`config.mk`:
```
export PLATFORM = asap7
export DESIGN_NAME = rom_tt_sweeper_flat
export DESIGN_NICKNAME = d
export VERILOG_FILES = /design/src/rtl/rom_tt_pkg.sv /design/src/rtl/rom_tt_sweeper_if.sv /design/src/rtl/rom_tt_sweeper_crc16.sv /design/src/rtl/rom_tt_sweeper.sv /design/src/flat_wrapper.sv
export SDC_FILE = /design/constraint.sdc
export NUM_CORES = 1
export LEC_CHECK = 0
export BUFFER_PORTS_ARGS = -buffer_cell BUFx2_ASAP7_75t_R
export CAP_MARGIN = 20
export CORE_MARGIN = 0.5
export CORE_UTILIZATION = 45
export CORNER = WC
export DETAILED_ROUTE_END_ITERATION = 7
export PLACE_DENSITY = 0.76
export SLEW_MARGIN = 30
export SYNTH_ARGS = -nofsm -noshare
export SYNTH_HDL_FRONTEND = slang
export SYNTH_SLANG_ARGS = --single-unit
export TNS_END_PERCENT = 50
```
`constraint.sdc`:
```
# times in ps, capacitances in fF
create_clock -name clk -period 420 [get_ports clk]
set_clock_uncertainty 5 [all_clocks]
set_input_delay 63 -clock clk [delete_from_list [all_inputs] [get_ports clk]]
set_output_delay 63 -clock clk [all_outputs]
set_load 10 [all_outputs]
```
`src/rtl/rom_tt_pkg.sv`:
```
// Shared types and CRC helper for the exhaustive truth-table sweeper.
// States, CRC-16/CCITT constants and the single-bit CRC update step.
package rom_tt_pkg;

    typedef enum logic [2:0] {
        IDLE,
        APPLY,
        SAMPLE,
        CHECK,
        FIN
    } state_t;

    localparam logic [15:0] CRC_POLY = 16'h1021;
    localparam logic [15:0] CRC_INIT = 16'hFFFF;

    // One serial CCITT step: the incoming bit is XORed with the register MSB.
    function automatic logic [15:0] crc16_step(input logic [15:0] sig, input logic b);
        logic fb;
        fb = sig[15] ^ b;
        return {sig[14:0], 1'b0} ^ (fb ? CRC_POLY : 16'h0000);
    endfunction

endpackage

```
`src/rtl/rom_tt_sweeper_if.sv`:
```
// Stimulus/capture bundle between the sweeper (master) and its user (slave).
// The alpha/invariant pair only exists when AUTOSYM_CHECK_EN is defined.
interface rom_tt_sweeper_if #(
    parameter int N_IN = 7
);
    logic                 start;
    logic [N_IN-1:0]      x_out;
    logic                 y_in;
    logic                 busy;
    logic                 done;
    logic [2**N_IN-1:0]   tt_out;
    logic [15:0]          sig_out;
    logic [N_IN:0]        ones_cnt;
`ifdef AUTOSYM_CHECK_EN
    logic [N_IN-1:0]      alpha;
    logic                 invariant;

    modport master (
        input  start, y_in, alpha,
        output x_out, busy, done, tt_out, sig_out, ones_cnt, invariant
    );
    modport slave (
        output start, y_in, alpha,
        input  x_out, busy, done, tt_out, sig_out, ones_cnt, invariant
    );
`else
    modport master (
        input  start, y_in,
        output x_out, busy, done, tt_out, sig_out, ones_cnt
    );
    modport slave (
        output start, y_in,
        input  x_out, busy, done, tt_out, sig_out, ones_cnt
    );
`endif
endinterface

```
`src/rtl/rom_tt_sweeper_crc16.sv`:
```
// Serial CRC-16/CCITT register: clear loads the init value, enable shifts one bit in.
module rom_tt_crc16
    import rom_tt_pkg::*;
(
    input  logic        clk,
    input  logic        rst,
    input  logic        i_clr,
    input  logic        i_en,
    input  logic        i_bit,
    output logic [15:0] o_sig
);
    logic [15:0] r_sig;

    always_ff @(posedge clk) begin
        if (rst) begin
            r_sig <= 16'h0000;
        end else if (i_clr) begin
            r_sig <= CRC_INIT;
        end else if (i_en) begin
            r_sig <= crc16_step(r_sig, i_bit);
        end
    end

    assign o_sig = r_sig;

endmodule

```
`src/rtl/rom_tt_sweeper.sv`:
```
// Exhaustive sweeper: drives every input vector, captures y0 into a truth table,
// CRC signature and on-set count. Optional symmetry check under AUTOSYM_CHECK_EN.
module rom_tt_sweeper
    import rom_tt_pkg::*;
#(
    parameter int N_IN   = 7,
    parameter int SETTLE = 0
) (
    input  logic             clk,
    input  logic             rst,
    rom_tt_sweeper_if.master bus
);
    localparam int            N_VEC   = 2 ** N_IN;
    localparam int            SW      = $clog2(SETTLE + 2);
    localparam logic [N_IN:0] V_LAST  = (N_IN + 1)'(N_VEC - 1);
    localparam logic [SW-1:0] S_LAST  = SW'((SETTLE > 0) ? SETTLE - 1 : 0);
    // With no settle time APPLY collapses into SAMPLE: one cycle per vector.
    localparam state_t        ST_VEC  = (SETTLE == 0) ? SAMPLE : APPLY;

    state_t           r_state;
    state_t           w_state_next;
    logic [N_IN:0]    r_v;
    logic [SW-1:0]    r_settle;
    logic [N_VEC-1:0] r_tt;
    logic [N_IN:0]    r_ones;
    logic [15:0]      w_sig;

    logic w_accept;
    logic w_settling;
    logic w_sample;
    logic w_busy;
    logic w_done;

`ifdef AUTOSYM_CHECK_EN
    logic [N_IN:0]   r_c;
    logic [N_IN-1:0] r_alpha;
    logic            r_mis;
    logic            r_inv;
    logic            w_checking;
    logic            w_pair_mis;
`endif

    // State register
    always_ff @(posedge clk) begin
        if (rst) begin
            r_state <= IDLE;
        end else begin
            r_state <= w_state_next;
        end
    end

    // Next-state logic
    always_comb begin
        w_state_next = r_state;
        case (r_state)
            IDLE: begin
                if (bus.start) begin
                    w_state_next = ST_VEC;
                end
            end
            APPLY: begin
                if (r_settle == S_LAST) begin
                    w_state_next = SAMPLE;
                end
            end
            SAMPLE: begin
                if (r_v == V_LAST) begin
`ifdef AUTOSYM_CHECK_EN
                    w_state_next = CHECK;
`else
                    w_state_next = FIN;
`endif
                end else begin
                    w_state_next = ST_VEC;
                end
            end
`ifdef AUTOSYM_CHECK_EN
            CHECK: begin
                if (r_c == V_LAST) begin
                    w_state_next = FIN;
                end
            end
`endif
            FIN:     w_state_next = IDLE;
            default: w_state_next = IDLE;
        endcase
    end

    // Output / control decode
    always_comb begin
        w_accept   = (r_state == IDLE) && bus.start;
        w_settling = (r_state == APPLY);
        w_sample   = (r_state == SAMPLE);
        w_done     = (r_state == FIN);
        w_busy     = (r_state == APPLY) || (r_state == SAMPLE) || (r_state == CHECK);
`ifdef AUTOSYM_CHECK_EN
        w_checking = (r_state == CHECK);
`endif
    end

`ifdef AUTOSYM_CHECK_EN
    assign w_pair_mis = r_tt[r_c[N_IN-1:0]] ^ r_tt[r_c[N_IN-1:0] ^ r_alpha];
`endif

    // Vector counter, truth table and on-set count
    always_ff @(posedge clk) begin
        if (rst) begin
            r_v      <= '0;
            r_settle <= '0;
            r_tt     <= '0;
            r_ones   <= '0;
`ifdef AUTOSYM_CHECK_EN
            r_c      <= '0;
            r_alpha  <= '0;
            r_mis    <= 1'b0;
            r_inv    <= 1'b0;
`endif
        end else begin
            if (w_accept) begin
                r_v      <= '0;
                r_settle <= '0;
                r_tt     <= '0;
                r_ones   <= '0;
`ifdef AUTOSYM_CHECK_EN
                r_c      <= '0;
                r_alpha  <= bus.alpha;
                r_mis    <= 1'b0;
                r_inv    <= 1'b0;
`endif
            end
            if (w_settling) begin
                r_settle <= r_settle + SW'(1);
            end
            if (w_sample) begin
                r_settle               <= '0;
                r_tt[r_v[N_IN-1:0]]    <= bus.y_in;
                r_ones                 <= r_ones + (N_IN + 1)'(bus.y_in);
                // The last vector stays on x_out through FIN and IDLE.
                if (r_v != V_LAST) begin
                    r_v <= r_v + (N_IN + 1)'(1);
                end
            end
`ifdef AUTOSYM_CHECK_EN
            if (w_checking) begin
                if (w_pair_mis) begin
                    r_mis <= 1'b1;
                end
                if (r_c == V_LAST) begin
                    r_inv <= ~(r_mis | w_pair_mis);
                end else begin
                    r_c <= r_c + (N_IN + 1)'(1);
                end
            end
`endif
        end
    end

    rom_tt_crc16 u_crc (
        .clk   (clk),
        .rst   (rst),
        .i_clr (w_accept),
        .i_en  (w_sample),
        .i_bit (bus.y_in),
        .o_sig (w_sig)
    );

    assign bus.x_out    = r_v[N_IN-1:0];
    assign bus.busy     = w_busy;
    assign bus.done     = w_done;
    assign bus.tt_out   = r_tt;
    assign bus.sig_out  = w_sig;
    assign bus.ones_cnt = r_ones;
`ifdef AUTOSYM_CHECK_EN
    assign bus.invariant = r_inv;
`endif

endmodule

```
`src/flat_wrapper.sv`:
```
// flat-port wrapper written by rule: the top's interface ports become plain ports
module rom_tt_sweeper_flat import rom_tt_pkg::*;
#(
    parameter int N_IN   = 7,
    parameter int SETTLE = 0
)
  (clk, rst, bus_start, bus_y_in, bus_x_out, bus_busy, bus_done, bus_tt_out, bus_sig_out, bus_ones_cnt);
  rom_tt_sweeper_if #(.N_IN(N_IN)) bus_i ();
  input  logic clk;
  input  logic rst;
  input wire logic [$bits(bus_i.start)-1:0] bus_start;
  input wire logic [$bits(bus_i.y_in)-1:0] bus_y_in;
  output wire logic [$bits(bus_i.x_out)-1:0] bus_x_out;
  output wire logic [$bits(bus_i.busy)-1:0] bus_busy;
  output wire logic [$bits(bus_i.done)-1:0] bus_done;
  output wire logic [$bits(bus_i.tt_out)-1:0] bus_tt_out;
  output wire logic [$bits(bus_i.sig_out)-1:0] bus_sig_out;
  output wire logic [$bits(bus_i.ones_cnt)-1:0] bus_ones_cnt;
  assign bus_i.start = bus_start;
  assign bus_i.y_in = bus_y_in;
  assign bus_x_out = bus_i.x_out;
  assign bus_busy = bus_i.busy;
  assign bus_done = bus_i.done;
  assign bus_tt_out = bus_i.tt_out;
  assign bus_sig_out = bus_i.sig_out;
  assign bus_ones_cnt = bus_i.ones_cnt;
  rom_tt_sweeper #(.N_IN(N_IN), .SETTLE(SETTLE)) u_core (.clk(clk), .rst(rst), .bus(bus_i));
endmodule
```
# Yosys cells after proc, flatten, opt, wreduce, memory -nomap -nowiden
# Cells that the tools add are included.
totals:
  reg_bits: 164
  in_bits: 4
  elab_cells: 50
classes:
  n_reduce_logical: 9
  muxes: 20
  n_eq_ne: 8
  n_bitwise: 2
  magnitude_cmp: 2
  addsub: 3
op_table:
  columns: ["cell", "count"]
  rows:
  - ["$mux 128", 3]
  - ["$bwmux 128", 1]
  - ["$mux 8", 5]
  - ["$mux 16", 2]
  - ["$xor 16x13->16", 1]
  - ["$mux 13", 1]
  - ["$mux 3", 3]
  - ["$pmux 3 s3", 1]
  - ["$add 8x1->8", 1]
  - ["$add 8x1->8 const B", 1]
  - ["$eq 8x7->1 const B", 1]
  - ["$lt 7x8->1 const B", 1]
  - ["$ne 8x7->1 const B", 1]
  - ["$demux 1 s7", 1]
  - ["$ge 7x1->1 const B", 1]
  - ["$eq 3x2->1 const B", 2]
  - ["$ne 2x2->1 const B", 2]
  - ["$reduce_bool 2->1", 2]
  - ["$eq 3x1->1 const B", 1]
  - ["$eq 3x3->1 const B", 1]
  - ["$logic_not 3->1", 1]
  - ["$mux 1", 3]
  - ["$logic_and 1x1->1", 2]
  - ["$logic_or 1x1->1", 2]
  - ["4 further kinds", 4]

# Depth between registers and ports, before layout
# Gate-level depths: netlist of run 1.
depth:
  ltp_word: 6
  ltp_mapped: 8

# By module
# Synthesis of run 1 repeated with hierarchy kept, for this count alone.
hier_totals:
  hier_cells: 998
  area_unflattened_um2: 121.656
by_module_without_submodules:
  columns: ["mod", "area_per_inst_um2", "n_inst", "cells_each", "seq_area_each_um2"]
  rows:
  - ["rom_tt_sweeper", 110.356, 1, 906, 42.574]
  - ["rom_tt_crc16", 11.300, 1, 92, 4.666]

# Worst setup path after synthesis of run 1
# No wires, ideal clock.
synth_timing:
  path_kind: "register to register"
  startpoint: "register u_core.r_state[1]"
  endpoint: "register u_core.r_tt[2], in the netlist u_core.bus.tt_out[2]"
  n_path_buf: 2
  period_less_slack_ps: 421.9
  setup_time_ps: 27.8
  arrival_ps: 389.2
  path_slack_ps: -1.9
  path_stages_with_launch: 9
  path_cell_list: "DFFHQNx1 > INVx3 > NAND2x2 > INVx1 > BUFx3 > AND4x1 > BUFx2 > AND3x1 > OR2x2"
synth_between:
  elab_chain_cells: 6
synth_rtl:
  columns: ["element", "line", "source"]
  rows:
  - ["start: declaration", "rom_tt_sweeper.sv:20", "state_t r_state;"]
  - ["start signal: assignment", "rom_tt_sweeper.sv:48", "r_state <= w_state_next;"]
  - ["$logic_not 3->1", "rom_tt_sweeper.sv:91", "w_accept = (r_state == IDLE) && bus.start;"]
  - ["$logic_and 1x1->1", "rom_tt_sweeper.sv:91", null]
  - ["$mux 128", "rom_tt_sweeper.sv:119", "if (w_accept) begin"]
  - ["$mux 128", "rom_tt_sweeper.sv:107", "if (rst) begin"]
  - ["$bwmux 128", "rom_tt_sweeper.sv:136", "r_tt[r_v[N_IN-1:0]] <= bus.y_in;"]
  - ["$mux 128 *", "rom_tt_sweeper.sv:134", "if (w_sample) begin"]
  - ["end signal: indexed assignment", "rom_tt_sweeper.sv:136", null]
  - ["end: declaration", "rom_tt_sweeper.sv:24", "logic [N_VEC-1:0] r_tt;"]
# Mark *: on every way between the ends. The rest lies on a longest branch, timed or not. The select of a mux whose other input is x is not followed.
# A chain may end at the register's enable or synchronous reset.

# Final worst setup path of run 1
layout_timing:
  startpoint: "register u_core.r_state[1]"
  endpoint: "register u_core.r_tt[44], in the netlist u_core.bus.tt_out[44]"
# Same word-level chain as after synthesis.

==> results of run 1 <==
worst reg2reg max path, stage delays in order, from the launching register on:
cell and delay, ps:
DFFHQNx1 93, INVx3 22, NAND2x2 19, BUFx2 43, OR4x1 69, BUFx10 53, OA211x2 67, AO21x1 35
through the flow:
step                cells  util [%]
floorplan             986         -
CTS                  1237      52.8
detailed placement   1200      49.8
global route         1246      53.4
finish               1246      53.4
global placement     1200      49.8
sequential cells by signal, indices dropped and copies added, names as in the netlist:
register	count
u_core.bus.tt_out	128
u_core.u_crc.o_sig	16
u_core.bus.ones_cnt	8
u_core.r_v	8
u_core.r_state	2
timing repair:
action                                 4_1_cts  5_1_grt
endpoints found under the hold margin        1        0
setup endpoints to repair                    8       59
setup buffers                                3        8
resized for setup                           34       25
gates cloned                                 1        1
hold buffers                                 1        0
pin swaps                                    1        1
cell usage in the layout, fill, tap and decap left out, drive strengths merged, types with 3 or more instances in the layout:
cell type	count
BUF	244
CKINVDC	3
DFFHQN	162
AND3	92
AND4	12
OA21	7
OR4	17
AO21	56
NAND2	7
OR3	21
AOI211	65
AND2	4
INV	191
AOI21	4
OA211	66
OR2	83
NOR2	55
XNOR2	4
AO221	17
OAI21	9
cells by family (layout without fill, tap and decap cells):
group	count (synthesis)	count (layout)	share of synthesized area, %
flops	162	162	39.1
xor+xnor	4	4	0.531
buf+inv	298	438	14.2
compound gates	226	226	24.0
simple gates	296	296	22.1
synthesized netlist by cell type, drive strengths merged:
cell / n
DFFHQN: 162
OAI21: 9
XNOR2: 4
AO32: 1
OR5: 1
AND4: 12
OR2: 83
AO221: 17
AOI21: 4
OR4: 17
AO21: 56
OR3: 21
NAND3: 2
NAND2: 7
INV: 186
AND2: 4
BUF: 112
OA211: 66
AND3: 92
NOR3: 2
AO22: 1
OA21: 7
AOI211: 65
NOR2: 55
power groups by stage:
stage | Sequential [W] | Clock (W) | Combinational (W)
after detailed placement | 0.000382 | 0 | 0.0000760
final | 0.000370 | 0.000371 | 0.0000810
after global placement | 0.000382 | 0 | 0.0000756
after CTS | 0.000370 | 0.000374 | 0.0000793
after floorplan | 0.000382 | 0 | 0.0000658
after global routing | 0.000370 | 0.000385 | 0.0000843
area by class of cell:
class	instances	area, sq um	share of cell area, %
clock buffers	24	5.37	3.81
repair buffers	220	18.6	13.2
flip-flops and latches	162	47.2	33.5
clock inverters	8	1.46	1.03
multi-input cells	526	56.4	40.0
well taps	120	3.50	2.48
inverters	186	8.38	5.95
routing by layer:
layer,up-vias,GRT usage (%)
M6,0,0
M5,0,3.25
M2,4750,22.4
M3,510,20.0
M7,-,0
M4,120,2.58
M1,3497,-
worst max-delay path by stage:
stage	endpoint	slack [ps]	cells after the start
2_1_floorplan	u_core.bus.tt_out[66]	1	8
3_3_place_gp	u_core.bus.tt_out[62]	18	6
3_5_place_dp	u_core.bus.tt_out[74]	14	5
4_1_cts	bus_busy	-6	5
5_1_grt	bus_busy	-9	5
6_report	u_core.bus.tt_out[44]	7	7
==> flow_summary.yaml, run 1 <==
synth:
  yosysSeqAreaShare_pct: 39.1
  synth_area_leaders: "DFFHQNx1 (39%), AOI211x1 (9.4%), AND3x1 (6.7%)"
  syn-num-nets: 990
  synth_seq_cells: 162
  yosysWarnings: 1
  synth.top_cell.area_share_pct: 39.1
  synthDistinctLibCells: 31
  synth_area_sq_um: 121
  avgSynthCellArea_sq_um: 0.122
  synthCells: 986
  synth_top_area_cell: "DFFHQNx1"
power:
  design_power_total_w: 0.000822
  swShare_pct: 25.3
  power.density_mw_per_mm2: 5830
  seq_power_share_pct: 45.0
  p_switching_w: 0.000208
  p_int_w: 0.000612
  clkPwrFrac_pct: 45.1
  leakage_nw: 2050
  ir_drop_mv: 2.96
  pwr-share-comb_pct: 9.9
die:
  die_width_um: 17.4
  core_area_sq_um: 264
  die_h_um: 17.4
  initial_core_util_pct: 45.7
  die_area_sq_um: 302
  io-pin-count: 165
  fp-row-count: 60
route:
  wl_m4_um: 202
  firstDrtPassIters: 4
  wl_per_cell_um: 1.99
  top_layer: "M5"
  drc: 0
  vias: 8877
  route.m3.wl_mm: 1.25
  drtIter0Drc: 221
  viasPerCell: 7.12
  wl_m2_um: 939
  routed_wl_mm: 2.49
  ant_nets: 0
cells_and_area:
  diodes: 0
  syn_to_final_growth_pct: 16.8
  final_cell_area_sq_um: 141
  num-fill-cells: 1343
  drive_gt1_share_pct: 38.5
  final_nets: 1117
cts:
  clockRootBuffer: "BUFx4"
  cts_buffers: 17
  clock_latency_ps: 125
  cts.sink_count: 162
  cts_buffer_depth: 2
  cts_tree: "built"
  cts_max_level: 4
  clkSlewWorstSetupHoldPaths_ps: 26
critical_path:
  start_kind: "flip-flop"
  r2r-start: "u_core.r_state[1]"
  startpoint: "u_core.r_state[1]"
  required_ps: 531
  r2r_cells: 7
  critPathArrivalTime_ps: 525
  rrSetupSlack_ps: 7
  reg2reg_to: "u_core.bus.tt_out[44]"
  path_delay_family: "buffers and inverters"
  slowest_delay_ps: 93
  path_buf_inv: 3
  critPathKind: "flip-flop to flip-flop"
  endpoint_kind: "flip-flop"
  path_cells: "INVx3, NAND2x2, BUFx2, OR4x1, BUFx10, OA211x2, AO21x1"
  slowest_stage: "DFFHQNx1"
  cp_max_fo: 32
worst_hold_path:
  min_to: "u_core.r_state[1]"
  hp-class: "input port to flip-flop"
  hold_start: "bus_start"
  hold_depth: 4
placement:
  place_area_sq_um: 132
  io_buffers: 164
  dp_hpwl_mm: 1.72
  place_ws_ps: 14.0
  routabilityCongestion: 0.564
outcome:
  outcome: "finished clean"
timing:
  tightestPinTransition_ps: 133
  rsz0062_at_grt: "yes"
  period_share_pct: 98.4
  setup_tns_ps: 0
  period_needed_ps: 413
  maxSlewViolCount: 0
  hold_violations: 0
  max_freq_mhz: 2420
  worst_slack_ps: 6.66
  setup_viol: 0
  hold_slack_ps: 1.22
  max_slew_margin_pct: 58.4
global_route:
  grt-ovfl-total: 0
  grt_use_total_pct: 9.88
  grt_pass1_wl_mm: 3.93
  grt_max_degree: 42
  grt_pass1_vias: 8185
flow_run:
  maxCapViolations: 0
Power figures use the tool's default switching activity.
==> run 2, diff against run 1 <==
- CORE_MARGIN: 0.5 -> 1
- PLACE_DENSITY: 0.76 -> 0.69
==> flow_summary.yaml, run 2 (synthesis results as in run 1) <==
timing:
  maxSlewViolCount: 0
  max_freq_mhz: 2430
  setup_viol: 0
  tightestPinTransition_ps: 137
  hold_violations: 0
  rsz0062_at_grt: "yes"
  worst_slack_ps: 7.70
  max_slew_margin_pct: 57.1
  period_share_pct: 98.2
  period_needed_ps: 412
  setup_tns_ps: 0
route:
  drtIter0Drc: 175
  ant_nets: 0
  firstDrtPassIters: 4
  wl_per_cell_um: 2.09
  routed_wl_mm: 2.61
  vias: 8826
  drc: 0
  viasPerCell: 7.06
global_route:
  grt_pass1_wl_mm: 3.97
  grt-ovfl-total: 0
  grt_use_total_pct: 8.91
  grt_pass1_vias: 7923
  grt_max_degree: 49
cts:
  cts_tree: "built"
  clock_latency_ps: 126
  clockRootBuffer: "BUFx4"
  cts_buffer_depth: 2
  cts_buffers: 17
  cts_max_level: 4
  clkSlewWorstSetupHoldPaths_ps: 25
  cts.sink_count: 162
die:
  core_area_sq_um: 264
  fp-row-count: 60
  io-pin-count: 165
  die_width_um: 18.4
  die_h_um: 18.4
  initial_core_util_pct: 45.7
  die_area_sq_um: 338
outcome:
  outcome: "finished clean"
cells_and_area:
  final_nets: 1122
  seqCellArea_sq_um: 47.2
  final_common_cell: "BUFx2"
  largest_reg_flops: 128
  multi_input_area_sq_um: 56.5
  fin_util_pct: 53.4
  num-fill-cells: 1388
  syn_to_final_growth_pct: 16.8
  diodes: 0
  final_cell_mix: "BUFx2 (188), INVx1 (176), DFFHQNx1 (162)"
  drive_gt1_share_pct: 38.8
placement:
  place_ws_ps: 10.3
  io_buffers: 164
  routabilityCongestion: 0.554
  dp_hpwl_mm: 1.77
critical_path:
  cp_common_cell: "INVx3"
  endpoint_kind: "flip-flop"
  critPathKind: "flip-flop to flip-flop"
  path_cells: "INVx3, NAND2x2, INVx3, BUFx2, AND4x1, BUFx10, AND3x1, OR2x2"
  critPathArrivalTime_ps: 512
  start_kind: "flip-flop"
  slowest_delay_ps: 91
  cp_max_fo: 32
  slowest_stage: "DFFHQNx1"
  required_ps: 519
power:
  design_power_total_w: 0.000798
  power.density_mw_per_mm2: 5660
  ir_drop_mv: 2.59
  leakage_nw: 2050
worst_hold_path:
  hp-class: "input port to flip-flop"
flow_run:
  maxCapViolations: 0
[run 2: path summary, 6_finish.rpt]
| path | startpoint | endpoint | slack, ps | depth (start not counted) |
|---|---|---|---|---|
| worst max register to register | u_core.r_state[1] | u_core.bus.tt_out[42] | 8 | 8 |
| worst min register to register | u_core.r_v[7] | u_core.r_v[7] | 73 | 1 |
| worst max-delay path | u_core.r_state[1] | u_core.bus.tt_out[42] | 8 | 8 |
| worst min-delay path | bus_start | u_core.r_state[1] | 10 | 4 |
[run 2: what timing repair did]
item,CTS,global route
gates cloned,1,2
resized for setup,30,38
hold buffers,3,0
setup buffers,4,9
endpoints found under the hold margin,3,0
pin swaps,0,2
endpoints found under the setup margin,9,119
[run 2: per-layer routing]
layer  track usage (%)  vias to the layer above  wire length [um]
M1                   -                     3507                 -
M2                20.4                     4720              1030
M3                17.8                      490              1290
M4                2.63                      109               208
M6                   0                        0                 0
M7                   0                        -                 0
M5                2.57                        0                82
[run 2: metrics by stage]
| stage | cell area [sq um] | hold slack [ps] | cells |
|---|---|---|---|
| 6_report | 141 | 9.53 | 1251 |
| 5_1_grt | 141 | 3.45 | 1251 |
| 4_1_cts | 139 | 4.38 | 1240 |
| 3_5_place_dp | 131 | 71.9 | 1200 |
| 3_3_place_gp | 131 | 70.4 | 1200 |
| 2_1_floorplan | 121 | 67.7 | 986 |
[run 2: power by group]
group | internal (W) | switching, W
Clock | 0.000194 | 0.000152
Combinational | 0.0000240 | 0.0000565
Sequential | 0.000366 | 0.00000367
Total | 0.000584 | 0.000212
[run 2: critical path: cells and delay by family (launching register included)]
kind | cells | cell delay [ps]
and+or+nand+nor | 4 | 152
buffers and inverters | 4 | 126
DFF | 1 | 91
[run 2: layout make-up]
| type | instances | area share, % |
|---|---|---|
| Inverter | 186 | 5.95 |
| Sequential cell | 162 | 33.5 |
| Timing Repair Buffer | 225 | 13.5 |
| Multi-Input combinational cell | 526 | 40.1 |
| Clock buffer | 23 | 3.31 |
| Clock inverter | 9 | 1.16 |
| Tap cell | 120 | 2.48 |
==> run 3, diff against run 2 <==
- SYNTH_HIERARCHICAL: default -> 1
- SYNTH_MINIMUM_KEEP_SIZE: default -> 0
==> flow_summary.yaml, run 3 <==
cells_and_area:
  fin_util_pct: 53.8
  largest_reg_flops: 128
  drive_gt1_share_pct: 41.2
  syn_to_final_growth_pct: 17.5
  diodes: 0
  num-fill-cells: 1425
  final_common_cell: "BUFx2"
  seqCellArea_sq_um: 47.3
  final_cell_mix: "BUFx2 (185), DFFHQNx1 (160), INVx1 (158)"
  final_cell_area_sq_um: 143
  final_nets: 1134
  multi_input_area_sq_um: 58.5
worst_hold_path:
  hold_depth: 4
  hold_start: "bus_start"
  hp-class: "input port to flip-flop"
timing:
  period_needed_ps: 417
  tightestPinTransition_ps: 180
  setup_viol: 0
  period_share_pct: 99.3
  hold_slack_ps: 21.7
  max_freq_mhz: 2400
  maxSlewViolCount: 0
  rsz0062_at_grt: "yes"
  hold_violations: 0
  max_slew_margin_pct: 43.7
power:
  design_power_total_w: 0.000874
  leakage_nw: 2090
  ir_drop_mv: 2.93
  power.density_mw_per_mm2: 6110
route:
  vias: 8810
  drc: 0
  wl_m4_um: 213
  routed_wl_mm: 2.63
  wl_m2_mm: 1.07
  route.m3.wl_mm: 1.27
  ant_nets: 0
  viasPerCell: 6.98
  wl_per_cell_um: 2.08
  top_layer: "M5"
  drtIter0Drc: 204
  firstDrtPassIters: 3
critical_path:
  endpoint_kind: "primary output"
  cp_max_fo: 5
  startpoint: "u_core/r_state[2]"
  critPathArrivalTime_ps: 349
  rrSetupSlack_ps: 4
  r2r-start: "u_core/r_state[1]"
  required_ps: 352
  start_kind: "flip-flop"
  critPathKind: "flip-flop to primary output"
  r2r_cells: 7
placement:
  dp_hpwl_mm: 1.82
  io_buffers: 164
  routabilityCongestion: 0.568
  place_area_sq_um: 133
synth:
  yosysSeqAreaShare_pct: 38.8
  synth_common_cells: "DFFHQNx1 (162), INVx1 (159), AND3x1 (94)"
  syn-num-nets: 1002
  yosysMostFrequentCell: "DFFHQNx1"
  synth_area_sq_um: 122
  synth_async_sr_flop_share_pct: 0
  yosysWarnings: 34
  synth_seq_cells: 162
  synth.top_cell.area_share_pct: 38.8
  avgSynthCellArea_sq_um: 0.122
  synth_top_area_cell: "DFFHQNx1"
  synthDistinctLibCells: 35
  synth_area_leaders: "DFFHQNx1 (39%), AOI211x1 (9.2%), AND3x1 (6.8%)"
  synthCells: 998
  synth_top_flop_cell: "DFFHQNx1"
die:
  initial_core_util_pct: 45.7
  die_width_um: 18.4
  die_area_sq_um: 340
  fp-row-count: 60
  die_h_um: 18.4
  io-pin-count: 165
  core_area_sq_um: 266
cts:
  clock_latency_ps: 127
  cts.sink_count: 162
  cts_buffers: 17
  clkSlewWorstSetupHoldPaths_ps: 27
  clockRootBuffer: "BUFx4"
  cts_tree: "built"
  cts_max_level: 4
  cts_buffer_depth: 2
global_route:
  grt_max_degree: 49
  grt_pass1_wl_mm: 4.09
  grt_pass1_vias: 8189
  grt-ovfl-total: 0
  grt_use_total_pct: 9.08
outcome:
  outcome: "finished clean"
flow_run:
  maxCapViolations: 0
==> run 3: changes by cell type after synthesis, moves of 5 or more <==
| cell | before | now |
|---|---|---|
| OA21x2 | 7 | 35 |
| INVx1 | 180 | 159 |
| AO221x1 | 17 | 0 |
| NAND2x1 | 6 | 23 |
| OAI21x1 | 9 | 2 |
| NOR2x1 | 55 | 60 |
==> run 3: layer usage <==
layer / vias to the layer above / GRT usage (%)
M1: 3555 / -
M7: - / 0
M2: 4718 / 21.3
M5: 0 / 2.27
M3: 430 / 17.9
M6: 0 / 0
M4: 107 / 2.91
==> run 3: cells by family after synthesis <==
| family | count (synthesis) | share of synthesized area [%] |
|---|---|---|
| DFF | 162 | 38.8 |
| xor gates and xnor gates | 2 | 0.288 |
| AOI/OAI and AO/OA | 232 | 23.6 |
| buffers and inverters | 278 | 13.2 |
| and+or+nand+nor | 324 | 24.0 |
==> run 3: through the flow <==
stage	cells	TNS, ps	setup slack [ps]
2_1_floorplan	998	-16.4	-10.8
3_5_place_dp	1218	0	1.10
3_3_place_gp	1218	0	7.16
4_1_cts	1257	-8.73	-7.02
5_1_grt	1263	-223	-10.3
6_report	1263	0	3.07
==> run 3: timing repair <==
item                                    4_1_cts  5_1_grt
pin swaps                                     1        3
endpoints found under the setup margin        9      128
gates resized for setup                      23       33
hold buffers                                  2        1
cloned                                        0        3
endpoints found under the hold margin         3        1
setup buffers                                 6        2
==> run 3: cell type report <==
cell class / instances / share of cell area [%]
Tap cell: 120 / 2.45
Timing Repair Buffer: 223 / 13.0
Multi-Input combinational cell: 558 / 40.9
Sequential cell: 162 / 33.1
Inverter: 168 / 5.32
Clock buffer: 26 / 4.47
Clock inverter: 6 / 0.734
==> run 3: final timing paths <==
check	endpoint
worst max register to register	u_core/bus.tt_out[67]
worst max-delay path	bus_done
worst min-delay path	u_core/bus.ones_cnt[1]
worst min register to register	u_core/r_v[7]
==> run 3: worst max-delay path: stages (launching register included) <==
cell,delay [ps]
DFFHQNx2,107
BUFx6f,42
INVx5,14
AND2x4,30
BUFx12f,28
==> run 3: power by group <==
| group | switching (W) | internal [W] | leakage, nW |
|---|---|---|---|
| Combinational | 0.0000574 | 0.0000279 | 1530 |
| Sequential | 0.00000401 | 0.000366 | 414 |
| Clock | 0.000152 | 0.000264 | 148 |
| Total | 0.000214 | 0.000658 | 2090 |
